===== src/rtl/mp_adder_seq.sv =====
`default_nettype none
// ============================================================================
//  Module      : mp_adder_seq
//  Description : Multi-precision add sequencer. Adds two N*K-bit operands
//                with a single N-bit add slice, one chunk per clock, least
//                significant chunk first. The inter-chunk carry is held in a
//                register. Start/busy/done handshake toward the issuer.
//
//  Parameters  : N  chunk width in bits (>= 1)
//                K  number of chunks (>= 1); operand width W = N*K
//
//  Ports       : clk    system clock, rising edge
//                rst    synchronous reset, active-high
//                start  job request, sampled only in IDLE
//                sub    (MP_ADDER_SUB_MODE_EN only) 1 = compute a - b
//                a, b   operands, captured on the accepting edge
//                busy   high while chunks are being processed
//                done   one-cycle pulse when sum/cout are valid
//                sum    result, low W bits
//                cout   carry out of the most significant chunk
//                       (in subtract mode: 1 = no borrow, a >= b)
//
//  Options     : `define MP_ADDER_SUB_MODE_EN adds the sub input and
//                subtraction (a + ~b + 1). Default build is add only.
//
//  Revision    : 1.0  initial release
// ============================================================================
module mp_adder_seq #(
    parameter int N = 4,
    parameter int K = 4
) (
    input  wire logic           clk,
    input  wire logic           rst,
    input  wire logic           start,
`ifdef MP_ADDER_SUB_MODE_EN
    input  wire logic           sub,
`endif
    input  wire logic [N*K-1:0] a,
    input  wire logic [N*K-1:0] b,
    output logic                busy,
    output logic                done,
    output logic [N*K-1:0]      sum,
    output logic                cout
);

    localparam int c_W     = N * K;
    localparam int c_IDX_W = (K > 1) ? $clog2(K) : 1;
    localparam logic [c_IDX_W-1:0] c_IDX_LAST = c_IDX_W'(K - 1);

    typedef enum logic [1:0] {
        IDLE = 2'd0,
        RUN  = 2'd1,
        DONE = 2'd2
    } state_t;

    state_t               r_state;
    logic [c_W-1:0]       r_a;
    logic [c_W-1:0]       r_b;
    logic [c_IDX_W-1:0]   r_idx;
    logic                 r_carry;
`ifdef MP_ADDER_SUB_MODE_EN
    logic                 r_sub;
`endif

    logic [N-1:0]         w_a_chunk;
    logic [N-1:0]         w_b_chunk;
    logic [N:0]           w_slice;
    logic                 w_carry_init;

    // Operand chunk currently addressed by the index counter.
    assign w_a_chunk = r_a[r_idx*N +: N];

`ifdef MP_ADDER_SUB_MODE_EN
    // Subtraction is a + ~b + 1: invert every b chunk, seed the carry with 1.
    assign w_b_chunk    = r_sub ? ~r_b[r_idx*N +: N] : r_b[r_idx*N +: N];
    assign w_carry_init = sub;
`else
    assign w_b_chunk    = r_b[r_idx*N +: N];
    assign w_carry_init = 1'b0;
`endif

    // The single N-bit add slice, widened by one bit to expose the carry.
    assign w_slice = {1'b0, w_a_chunk} + {1'b0, w_b_chunk} + {{N{1'b0}}, r_carry};

    always_ff @(posedge clk) begin
        if (rst) begin
            r_state <= IDLE;
            r_a     <= '0;
            r_b     <= '0;
            r_idx   <= '0;
            r_carry <= 1'b0;
`ifdef MP_ADDER_SUB_MODE_EN
            r_sub   <= 1'b0;
`endif
            busy    <= 1'b0;
            done    <= 1'b0;
            sum     <= '0;
            cout    <= 1'b0;
        end else begin
            case (r_state)
                IDLE: begin
                    done <= 1'b0;
                    if (start) begin
                        r_a     <= a;
                        r_b     <= b;
`ifdef MP_ADDER_SUB_MODE_EN
                        r_sub   <= sub;
`endif
                        r_idx   <= '0;
                        r_carry <= w_carry_init;
                        sum     <= '0;
                        cout    <= 1'b0;
                        busy    <= 1'b1;
                        r_state <= RUN;
                    end
                end

                RUN: begin
                    sum[r_idx*N +: N] <= w_slice[N-1:0];
                    r_carry           <= w_slice[N];
                    if (r_idx == c_IDX_LAST) begin
                        cout    <= w_slice[N];
                        busy    <= 1'b0;
                        done    <= 1'b1;
                        r_state <= DONE;
                    end else begin
                        r_idx <= r_idx + c_IDX_W'(1);
                    end
                end

                DONE: begin
                    // start is deliberately ignored here; the next job can
                    // only be accepted from IDLE.
                    done    <= 1'b0;
                    r_state <= IDLE;
                end

                default: begin
                    busy    <= 1'b0;
                    done    <= 1'b0;
                    r_state <= IDLE;
                end
            endcase
        end
    end

endmodule
`default_nettype wire


===== config.mk =====
export PLATFORM = asap7
export DESIGN_NAME = mp_adder_seq
export DESIGN_NICKNAME = d
export VERILOG_FILES = /design/src/rtl/mp_adder_seq.sv
export SDC_FILE = /design/constraint.sdc
export NUM_CORES = 1
export LEC_CHECK = 0
export BUFFER_PORTS_ARGS = -buffer_cell BUFx2_ASAP7_75t_R
export CELL_PAD_IN_SITES_DETAIL_PLACEMENT = 1
export CELL_PAD_IN_SITES_GLOBAL_PLACEMENT = 1
export CORE_ASPECT_RATIO = 0.6
export CORE_MARGIN = 3
export CORE_UTILIZATION = 47
export CORNER = TC
export CTS_CLUSTER_SIZE = 40
export DETAILED_ROUTE_END_ITERATION = 10
export PLACE_DENSITY_LB_ADDON = 0.1
export SLEW_MARGIN = 5
export SYNTH_ARGS = -nofsm -noshare
export SYNTH_HDL_FRONTEND = slang
export SYNTH_SLANG_ARGS = --single-unit

===== constraint.sdc =====
# times in ps, capacitances in fF
create_clock -name clk -period 790 [get_ports clk]
set_input_delay 79 -clock clk [delete_from_list [all_inputs] [get_ports clk]]
set_output_delay 79 -clock clk [all_outputs]
set_load 5 [all_outputs]

==> results of run 1 <==
critical path: cells and delay by family (launching register included):
family / cells / cell delay [ps]
fa+ha+maj: 2 / 113
flops: 1 / 149
compound gates: 3 / 103
buf+inv: 2 / 86
simple gates: 1 / 19
worst min path at each step:
| stage | cells after the start | slack (ps) | startpoint | endpoint |
|---|---|---|---|---|
| after floorplan | 1 | 52 | done | done |
| after CTS | 2 | 46 | a[12] | r_a[12] |
| after global routing | 2 | 43 | a[5] | r_a[5] |
| after detailed placement | 1 | 55 | done | done |
| after global placement | 1 | 53 | done | done |
| final | 2 | 47 | b[11] | r_b[11] |
sequential cells by signal (all words and copies together) (netlist names), 2 cells and up:
| register | cells |
|---|---|
| r_a | 16 |
| r_idx | 2 |
| sum | 16 |
| r_state | 2 |
| r_b | 16 |
kinds of logic after synthesis:
kind of cell	synth area share, %
DFF	42.7
adders and majority gates	2.10
xor gates and xnor gates	1.79
and+or+nand+nor	21.1
buffers and inverters	7.97
AOI/OAI and AO/OA	24.3
power breakdown:
| group | internal (µW) | leakage [µW] | switching [µW] |
|---|---|---|---|
| combinational | 17.7 | 0.0239 | 19.5 |
| sequential | 90.1 | 0.0125 | 4.37 |
| clock | 16.4 | 0.000870 | 25.7 |
cell usage in the layout (no fill, tap or decap), drive strengths merged:
cell	n
XNOR2	3
FA	2
NAND3	1
AO22	5
MAJ	3
OA211	43
OAI21	4
NOR2	8
XOR2	1
BUF	63
OR2	15
AO32	6
AND3	8
AO21	12
INV	36
AOI21	8
NAND2	42
OA21	4
OR3	6
DFFHQN	56
AND2	10
per-layer routing:
layer / routed length, µm / track usage (%) / vias to the layer above
M1: - / - / 1058
M2: 378 / 10.9 / 1450
M3: 341 / 7.25 / 133
M4: 116 / 3.12 / 34
M5: 52 / 1.82 / 0
M6: 0 / 0 / 0
M7: 0 / 0 / -
area by class of cell:
class	count	area, µm²	area share (%)
Timing Repair Buffer	55	4.04	9.40
Inverter	36	1.59	3.70
Clock buffer	8	0.773	1.80
Tap cell	48	1.40	3.26
Multi-Input combinational cell	181	18.8	43.8
Sequential cell	56	16.3	38.0
stage by stage:
stage / worst slack, ps / instances
floorplan: 420 / 291
global placement: 320 / 376
detailed placement: 315 / 376
CTS: 310 / 384
global route: 286 / 384
finish: 311 / 384
==> flow_summary.yaml, run 1 <==
outcome:
  outcome: "finished, final reports clean"
logic_synthesis:
  synth.distinct_cells: 28
  yosysWarnings: 1
  syn_inst: 291
  synth.top_cells.by_area: "DFFHQNx1 (43%), OA211x2 (13%), NAND2x1 (9.6%)"
  avgSynthCellArea_um2: 0.131
  async_flop_share_pct: 0
  synth_top_area_cell: "DFFHQNx1"
  syn-num-nets: 328
  synth.top_cell.area_share_pct: 42.7
  yosys-top-cells-count: "DFFHQNx1 (56), OA211x2 (43), NAND2x1 (42), INVx1 (35), OR2x2 (15)"
  synth-seq-cells: 56
  synthFlopType: "DFFHQNx1"
  yosysSeqAreaShare_pct: 42.7
  synth.most_common_cell: "DFFHQNx1"
  synth_area_um2: 38.2
route:
  wl_per_cell_um: 2.31
  ant_nets: 0
  routed_wl_um: 888
  drc: 0
  firstDrtPassIters: 3
  viasPerCell: 6.97
  first_iter_violations: 119
  vias: 2675
clock_tree:
  cts_tree: "done"
  cts_hold_buffers: 0
  cts_buffers: 5
  clockBufferDepth: 2
  root_buffer: "BUFx4"
  clk_pin_slew_ps: 31
  cts.sinks: 56
  cts_resized: 0
  htree_levels: 2
  insertion_delay_ps: 60
  postCtsSetupBuffers: 0
setup_path:
  crit_start: "r_idx[1]"
  arrival_ps: 535
  crit_type: "register to register"
  r2r_setup_slack_ps: 311
  reg2reg_depth: 8
  crit-reg2reg-launch: "r_idx[1]"
  cpPeakStageDelay_ps: 149
  timing.critical_path.to: "sum[5]"
  slowest_stage: "DFFHQNx1"
  cp-end-kind: "register"
  regToRegEndpoint: "sum[5]"
  worstPathCellList: "INVx2 > AO21x1 > OA21x2 > FAx1 > INVx1 > FAx1 > AO21x1 > AND2x2"
  startpoint_type: "register"
  worstPathRequired_ps: 846
  cp_max_fo: 30
sta:
  setup_viol: 0
  clock_skew_ps: 4.25
  max_slew_margin_pct: 16.7
  post-route-period-util_pct: 60.6
  grt_setup_unrepaired: "false"
  holdWs_ps: 46.5
  finalHoldViolations: 0
  period_minus_slack_ps: 479
  setup_tns_ps: 0
  tightest_slew_ps: 267
  finalMaxSlewViolations: 0
  max_freq_mhz: 2090
pwr:
  p_leak_uw: 0.0373
  ir_worst_vdd_mv: 1.16
  power.density_nw_per_um2: 4050
  fin_total_pwr_uw: 174
global_routing:
  grtUsageTotal_pct: 4.68
  grt_pass1_vias: 2495
  grt_start_max_net_pins: 43
  grt_pass1_wl_um: 1340
  overflow: 0
worst_hold_path:
  hold_class: "primary input to register"
final_layout:
  fillers: 558
  drive_gt1_share_pct: 43.5
  final_area_um2: 43.0
  area_growth_pct: 12.4
  final_net_count: 372
  utilization_pct: 57.1
  antenna_cells: 0
placement:
  hpwl_um: 682
  placed_area_um2: 42.2
  gp_congestion: 0.526
  portBuffers: 53
job:
  cap_violations: 0
floorplanning:
  die_h_um: 13.0
  die_w_um: 17.6
  core-area_um2: 75.2
  num_rows: 24
  ios: 54
  start_util_pct: 50.8
  dieArea_um2: 229
No activity file was read; power rests on OpenSTA's default activity.
==> inputs of run 2 (changes only) <==
--- a/config.mk
+++ b/config.mk
@@ -10,7 +10,7 @@
 export CELL_PAD_IN_SITES_GLOBAL_PLACEMENT = 1
 export CORE_ASPECT_RATIO = 0.6
 export CORE_MARGIN = 3
-export CORE_UTILIZATION = 47
+export CORE_UTILIZATION = 40
 export CORNER = TC
 export CTS_CLUSTER_SIZE = 40
 export DETAILED_ROUTE_END_ITERATION = 10
==> constraint.sdc (replaced) <==
# times in ps, capacitances in fF
create_clock -name clk -period 410 [get_ports clk]
set_input_delay 41 -clock clk [delete_from_list [all_inputs] [get_ports clk]]
set_output_delay 41 -clock clk [all_outputs]
set_load 5 [all_outputs]
==> run 2 against run 1 <==
Net effect: die area grew 10%; worst setup slack lost 290 ps; clock skew shrank 0.56 ps; core utilization shrank 9.6 points; maximum frequency grew 22%; global-route usage shrank 0.38 points; sequential share of layout area shrank 0.51 points; highest routed layer unchanged; first-iteration DRC count shrank 39%; count of clock-buffer cells in the layout shrank 1; critical path depth grew 1; wire length grew 0.34%.
==> flow_summary.yaml, run 2 (same netlist as run 1, synthesis figures left out) <==
outcome:
  outcome: "finished, final reports clean"
route:
  ant_nets: 0
  wl_per_cell_um: 2.26
  routed_wl_um: 891
  viasPerCell: 6.73
  drc: 0
  vias: 2653
  firstDrtPassIters: 2
  first_iter_violations: 72
floorplanning:
  core-area_um2: 91.7
  dieArea_um2: 253
  die_h_um: 13.6
  ios: 54
  die_w_um: 18.6
  num_rows: 27
  start_util_pct: 41.7
worst_hold_path:
  hold_class: "primary input to register"
  min_from: "a[10]"
pwr:
  p_seq_share_pct: 53.7
  p_leak_uw: 0.0379
  p_sw_uw: 95.9
  switching_share_pct: 28.4
  p_clk_share_pct: 23.9
  ir_worst_vdd_mv: 1.69
  power.density_nw_per_um2: 7750
  pwr-share-comb_pct: 22.4
  internal-power_uw: 242
sta:
  clock_skew_ps: 3.69
  period_minus_slack_ps: 392
  grt_setup_unrepaired: "false"
  setup_slack_ps: 18.2
  holdWs_ps: 8.55
  tightest_slew_ps: 119
  setup_viol: 0
  finalHoldViolations: 0
  max_freq_mhz: 2550
  post-route-period-util_pct: 95.6
  max_slew_margin_pct: 62.7
  finalMaxSlewViolations: 0
setup_path:
  cp_max_fo: 14
  cp-end-kind: "register"
  slowest_stage: "DFFHQNx1"
  path_delay_family: "adder cells"
  crit_type: "register to register"
  worstPathCellList: "INVx2 > AO21x1 > OA21x2 > FAx1 > INVx1 > FAx1 > MAJx2 > MAJx2 > OA211x2"
  crit-reg2reg-launch: "r_idx[1]"
  arrival_ps: 441
  cpPeakStageDelay_ps: 99
  startpoint_type: "register"
  crit_start: "r_idx[1]"
  worst-path-buf-inv: 2
  worstPathRequired_ps: 459
final_layout:
  fillers: 636
  final_common_cell: "DFFHQNx1"
  drive_gt1_share_pct: 44.1
  reg.largest.list: "r_a x16, r_b x16, sum x16"
  final_cell_mix: "DFFHQNx1 (56), BUFx2 (53), OA211x2 (43)"
  antenna_cells: 0
  final_net_count: 377
  area_growth_pct: 14.0
placement:
  hpwl_um: 679
  portBuffers: 53
  gp_congestion: 0.510
  preCtsSetupSlack_ps: -13.0
global_routing:
  overflow: 0
  grt_start_max_net_pins: 43
  grt_pass1_vias: 2504
  grtUsageTotal_pct: 4.30
  grt_pass1_wl_um: 1370
clock_tree:
  cts_tree: "done"
  insertion_delay_ps: 60
  cts_hold_buffers: 0
  postCtsSetupBuffers: 1
  htree_levels: 2
  clockBufferDepth: 2
  cts_buffers: 5
  clk_pin_slew_ps: 30
  root_buffer: "BUFx4"
  cts_resized: 0
  cts.sinks: 56
job:
  cap_violations: 0
[run 2: cell types whose count changed in the layout (fill, tap and decap cells not counted)]
cell,change
BUFx3,+5
BUFx2,-2
BUFx4f,+1
[run 2: final timing paths]
| kind | to | slack (ps) | depth (start not counted) |
|---|---|---|---|
| max | r_carry | 18 | 9 |
| min | r_a[10] | 9 | 2 |
| max reg2reg | r_carry | 18 | 9 |
| min reg2reg | done | 52 | 1 |
[run 2: area by class of cell]
cell class / count / area (µm²) / area share, %
well taps: 54 / 1.57 / 3.62
multi-input cells: 181 / 18.8 / 43.3
repair buffers: 60 / 4.48 / 10.3
flip-flops and latches: 56 / 16.3 / 37.5
inverters: 36 / 1.59 / 3.65
clock buffers: 7 / 0.744 / 1.71
[run 2: per-layer routing]
metal	wire (µm)	track usage, %
M7	0	0
M6	0	0
M5	59	2.07
M4	87	2.27
M3	335	6.53
M2	408	10.4
[run 2: worst register-to-register path: stages (launching register included)]
cell      delay [ps]
DFFHQNx1          99
INVx2             50
AO21x1            34
OA21x2            27
FAx1              23
INVx1             22
FAx1              39
MAJx2             36
MAJx2             25
OA211x2           25
[run 2: metrics by stage]
stage / cell area [µm²] / utilization [%] / instances / power (µW) / setup TNS, ps
finish: 43.6 / 47.5 / 394 / 338 / 0
global placement: 42.7 / 46.6 / 386 / 263 / -8.64
global route: 43.6 / 47.5 / 394 / 349 / 0
floorplan: 38.2 / - / 291 / 247 / 0
CTS: 43.6 / 47.5 / 394 / 340 / 0
detailed placement: 42.7 / 46.6 / 386 / 263 / -34.2
[run 2: power by group through the flow]
stage,combinational (µW),clock [µW],sequential (µW)
floorplan,60.5,0,187
global placement,74.2,0,188
detailed placement,74.5,0,188
CTS,76.2,82.0,181
global route,79.9,86.8,182
finish,75.7,80.6,181
==> inputs of run 3 (changes only) <==
--- a/config.mk
+++ b/config.mk
@@ -14,7 +14,7 @@
 export CORNER = TC
 export CTS_CLUSTER_SIZE = 40
 export DETAILED_ROUTE_END_ITERATION = 10
-export PLACE_DENSITY_LB_ADDON = 0.1
+export PLACE_DENSITY = 0.76
 export SLEW_MARGIN = 5
 export SYNTH_ARGS = -nofsm -noshare
 export SYNTH_HDL_FRONTEND = slang
==> run 3 against run 2 <==
Net effect: clock power increased by 21%; clock skew rose by 0.93 ps; combinational power is 2% lower; critical path depth stayed put; design area grew 0.80%; total power is 4.6% higher; sequential share of layout area shrank 0.30 points; worst hold slack got worse by 1.1 ps; sequential power barely moved; worst setup slack better by 13 ps; critical path type unchanged; largest cell class unchanged; largest power group unchanged.
==> flow_summary.yaml, run 3 (same netlist as run 1, synthesis figures left out) <==
final_layout:
  final_net_count: 377
  drive_gt1_share_pct: 44.3
  fillers: 605
  antenna_cells: 0
  final_common_cell: "DFFHQNx1"
  multi_input_area_um2: 18.8
  area_growth_pct: 14.9
  final_cell_mix: "DFFHQNx1 (56), BUFx2 (53), OA211x2 (43)"
  reg.largest.list: "r_a x16, r_b x16, sum x16"
  regArea_um2: 16.3
route:
  drc: 0
  route.m4.wl_um: 122
  vias: 2682
  firstDrtPassIters: 4
  ant_nets: 0
  wl_m2_um: 390
  first_iter_violations: 60
  wl_per_cell_um: 2.21
  viasPerCell: 6.79
  routed_wl_um: 871
  routed.top_layer: "M5"
  dr_wl_m3_um: 312
worst_hold_path:
  min_from: "a[10]"
  hold_class: "primary input to register"
  min_to: "r_a[10]"
  hold_depth: 2
floorplanning:
  die_w_um: 18.6
  start_util_pct: 41.7
  num_rows: 27
  core-area_um2: 91.7
  die_h_um: 13.6
  ios: 54
  dieArea_um2: 253
pwr:
  ir_worst_vdd_mv: 2.00
  power.density_nw_per_um2: 8040
  p_leak_uw: 0.0386
  fin_total_pwr_uw: 353
job:
  cap_violations: 0
placement:
  portBuffers: 53
  preCtsSetupSlack_ps: 10.8
  gp_congestion: 0.516
  hpwl_um: 683
sta:
  clock_skew_ps: 4.62
  grt_setup_unrepaired: "false"
  period_minus_slack_ps: 379
  setup_slack_ps: 31.3
  max_freq_mhz: 2640
  setup_tns_ps: 0
  setup_viol: 0
  tightest_slew_ps: 137
  finalMaxSlewViolations: 0
  holdWs_ps: 7.41
  post-route-period-util_pct: 92.4
  finalHoldViolations: 0
  max_slew_margin_pct: 57.3
setup_path:
  arrival_ps: 427
  crit_type: "register to register"
  regToRegEndpoint: "r_carry"
  worstPathCellList: "INVx2 > AO21x1 > OA21x2 > FAx1 > INVx1 > FAx1 > MAJx2 > MAJx2 > OA211x2"
  worstPathRequired_ps: 458
  path_delay_family: "adder cells"
  cp-end-kind: "register"
  worst-path-buf-inv: 2
  cpPeakStageDelay_ps: 92
  slowest_stage: "DFFHQNx1"
  r2r_setup_slack_ps: 31
  cp_max_fo: 12
  crit-reg2reg-launch: "r_idx[1]"
  startpoint_type: "register"
  reg2reg_depth: 9
clock_tree:
  cts_buffers: 5
  cts_hold_buffers: 0
  cts.sinks: 56
  root_buffer: "BUFx4"
  cts_tree: "done"
  insertion_delay_ps: 61
  clockBufferDepth: 2
  postCtsSetupBuffers: 0
  clk_pin_slew_ps: 31
  htree_levels: 2
  cts_resized: 0
global_routing:
  grt_pass1_vias: 2548
  grt_pass1_wl_um: 1340
  grtUsageTotal_pct: 4.20
  grt_start_max_net_pins: 46
  overflow: 0
outcome:
  outcome: "finished, final reports clean"
==> run 3: cell count changes in the layout (fill, tap and decap cells not counted) <==
cell / delta
BUFx10: +2
BUFx3: -1
BUFx4f: -1
BUFx6f: +1
==> run 3: metrics by stage <==
stage / util, % / cells / area, µm²
floorplan: - / 291 / 38.2
global placement: 46.6 / 386 / 42.8
detailed placement: 46.6 / 386 / 42.8
CTS: 47.8 / 394 / 43.8
global route: 47.9 / 395 / 43.9
finish: 47.9 / 395 / 43.9
==> run 3: how the worst max path moves through the flow <==
stage,from,endpoint,depth (start not counted)
4_1_cts,r_idx[1],sum[5],8
3_5_place_dp,r_idx[1],sum[5],8
3_3_place_gp,r_idx[1],sum[5],8
6_report,r_idx[1],r_carry,9
2_1_floorplan,r_idx[1],sum[5],11
5_1_grt,r_idx[1],r_carry,9
==> run 3: where the power goes <==
group          internal (µW)  leakage (µW)  switching [µW]
logic                   35.9        0.0247            38.4
clock network           47.1       0.00135            50.5
registers                174        0.0125            7.48
total                    257        0.0386            96.4
==> run 3: routing by layer <==
layer	global-route usage, %	vias to the layer above
M2	9.95	1446
M6	0	0
M4	3.04	29
M1	-	1068
M7	0	-
M5	1.63	0
M3	6.21	139
==> run 3: area by class of cell <==
cell class | count | area share, %
flip-flops and latches | 56 | 37.2
multi-input cells | 181 | 42.9
clock buffers | 8 | 2.36
inverters | 36 | 3.62
well taps | 54 | 3.59
repair buffers | 60 | 10.3
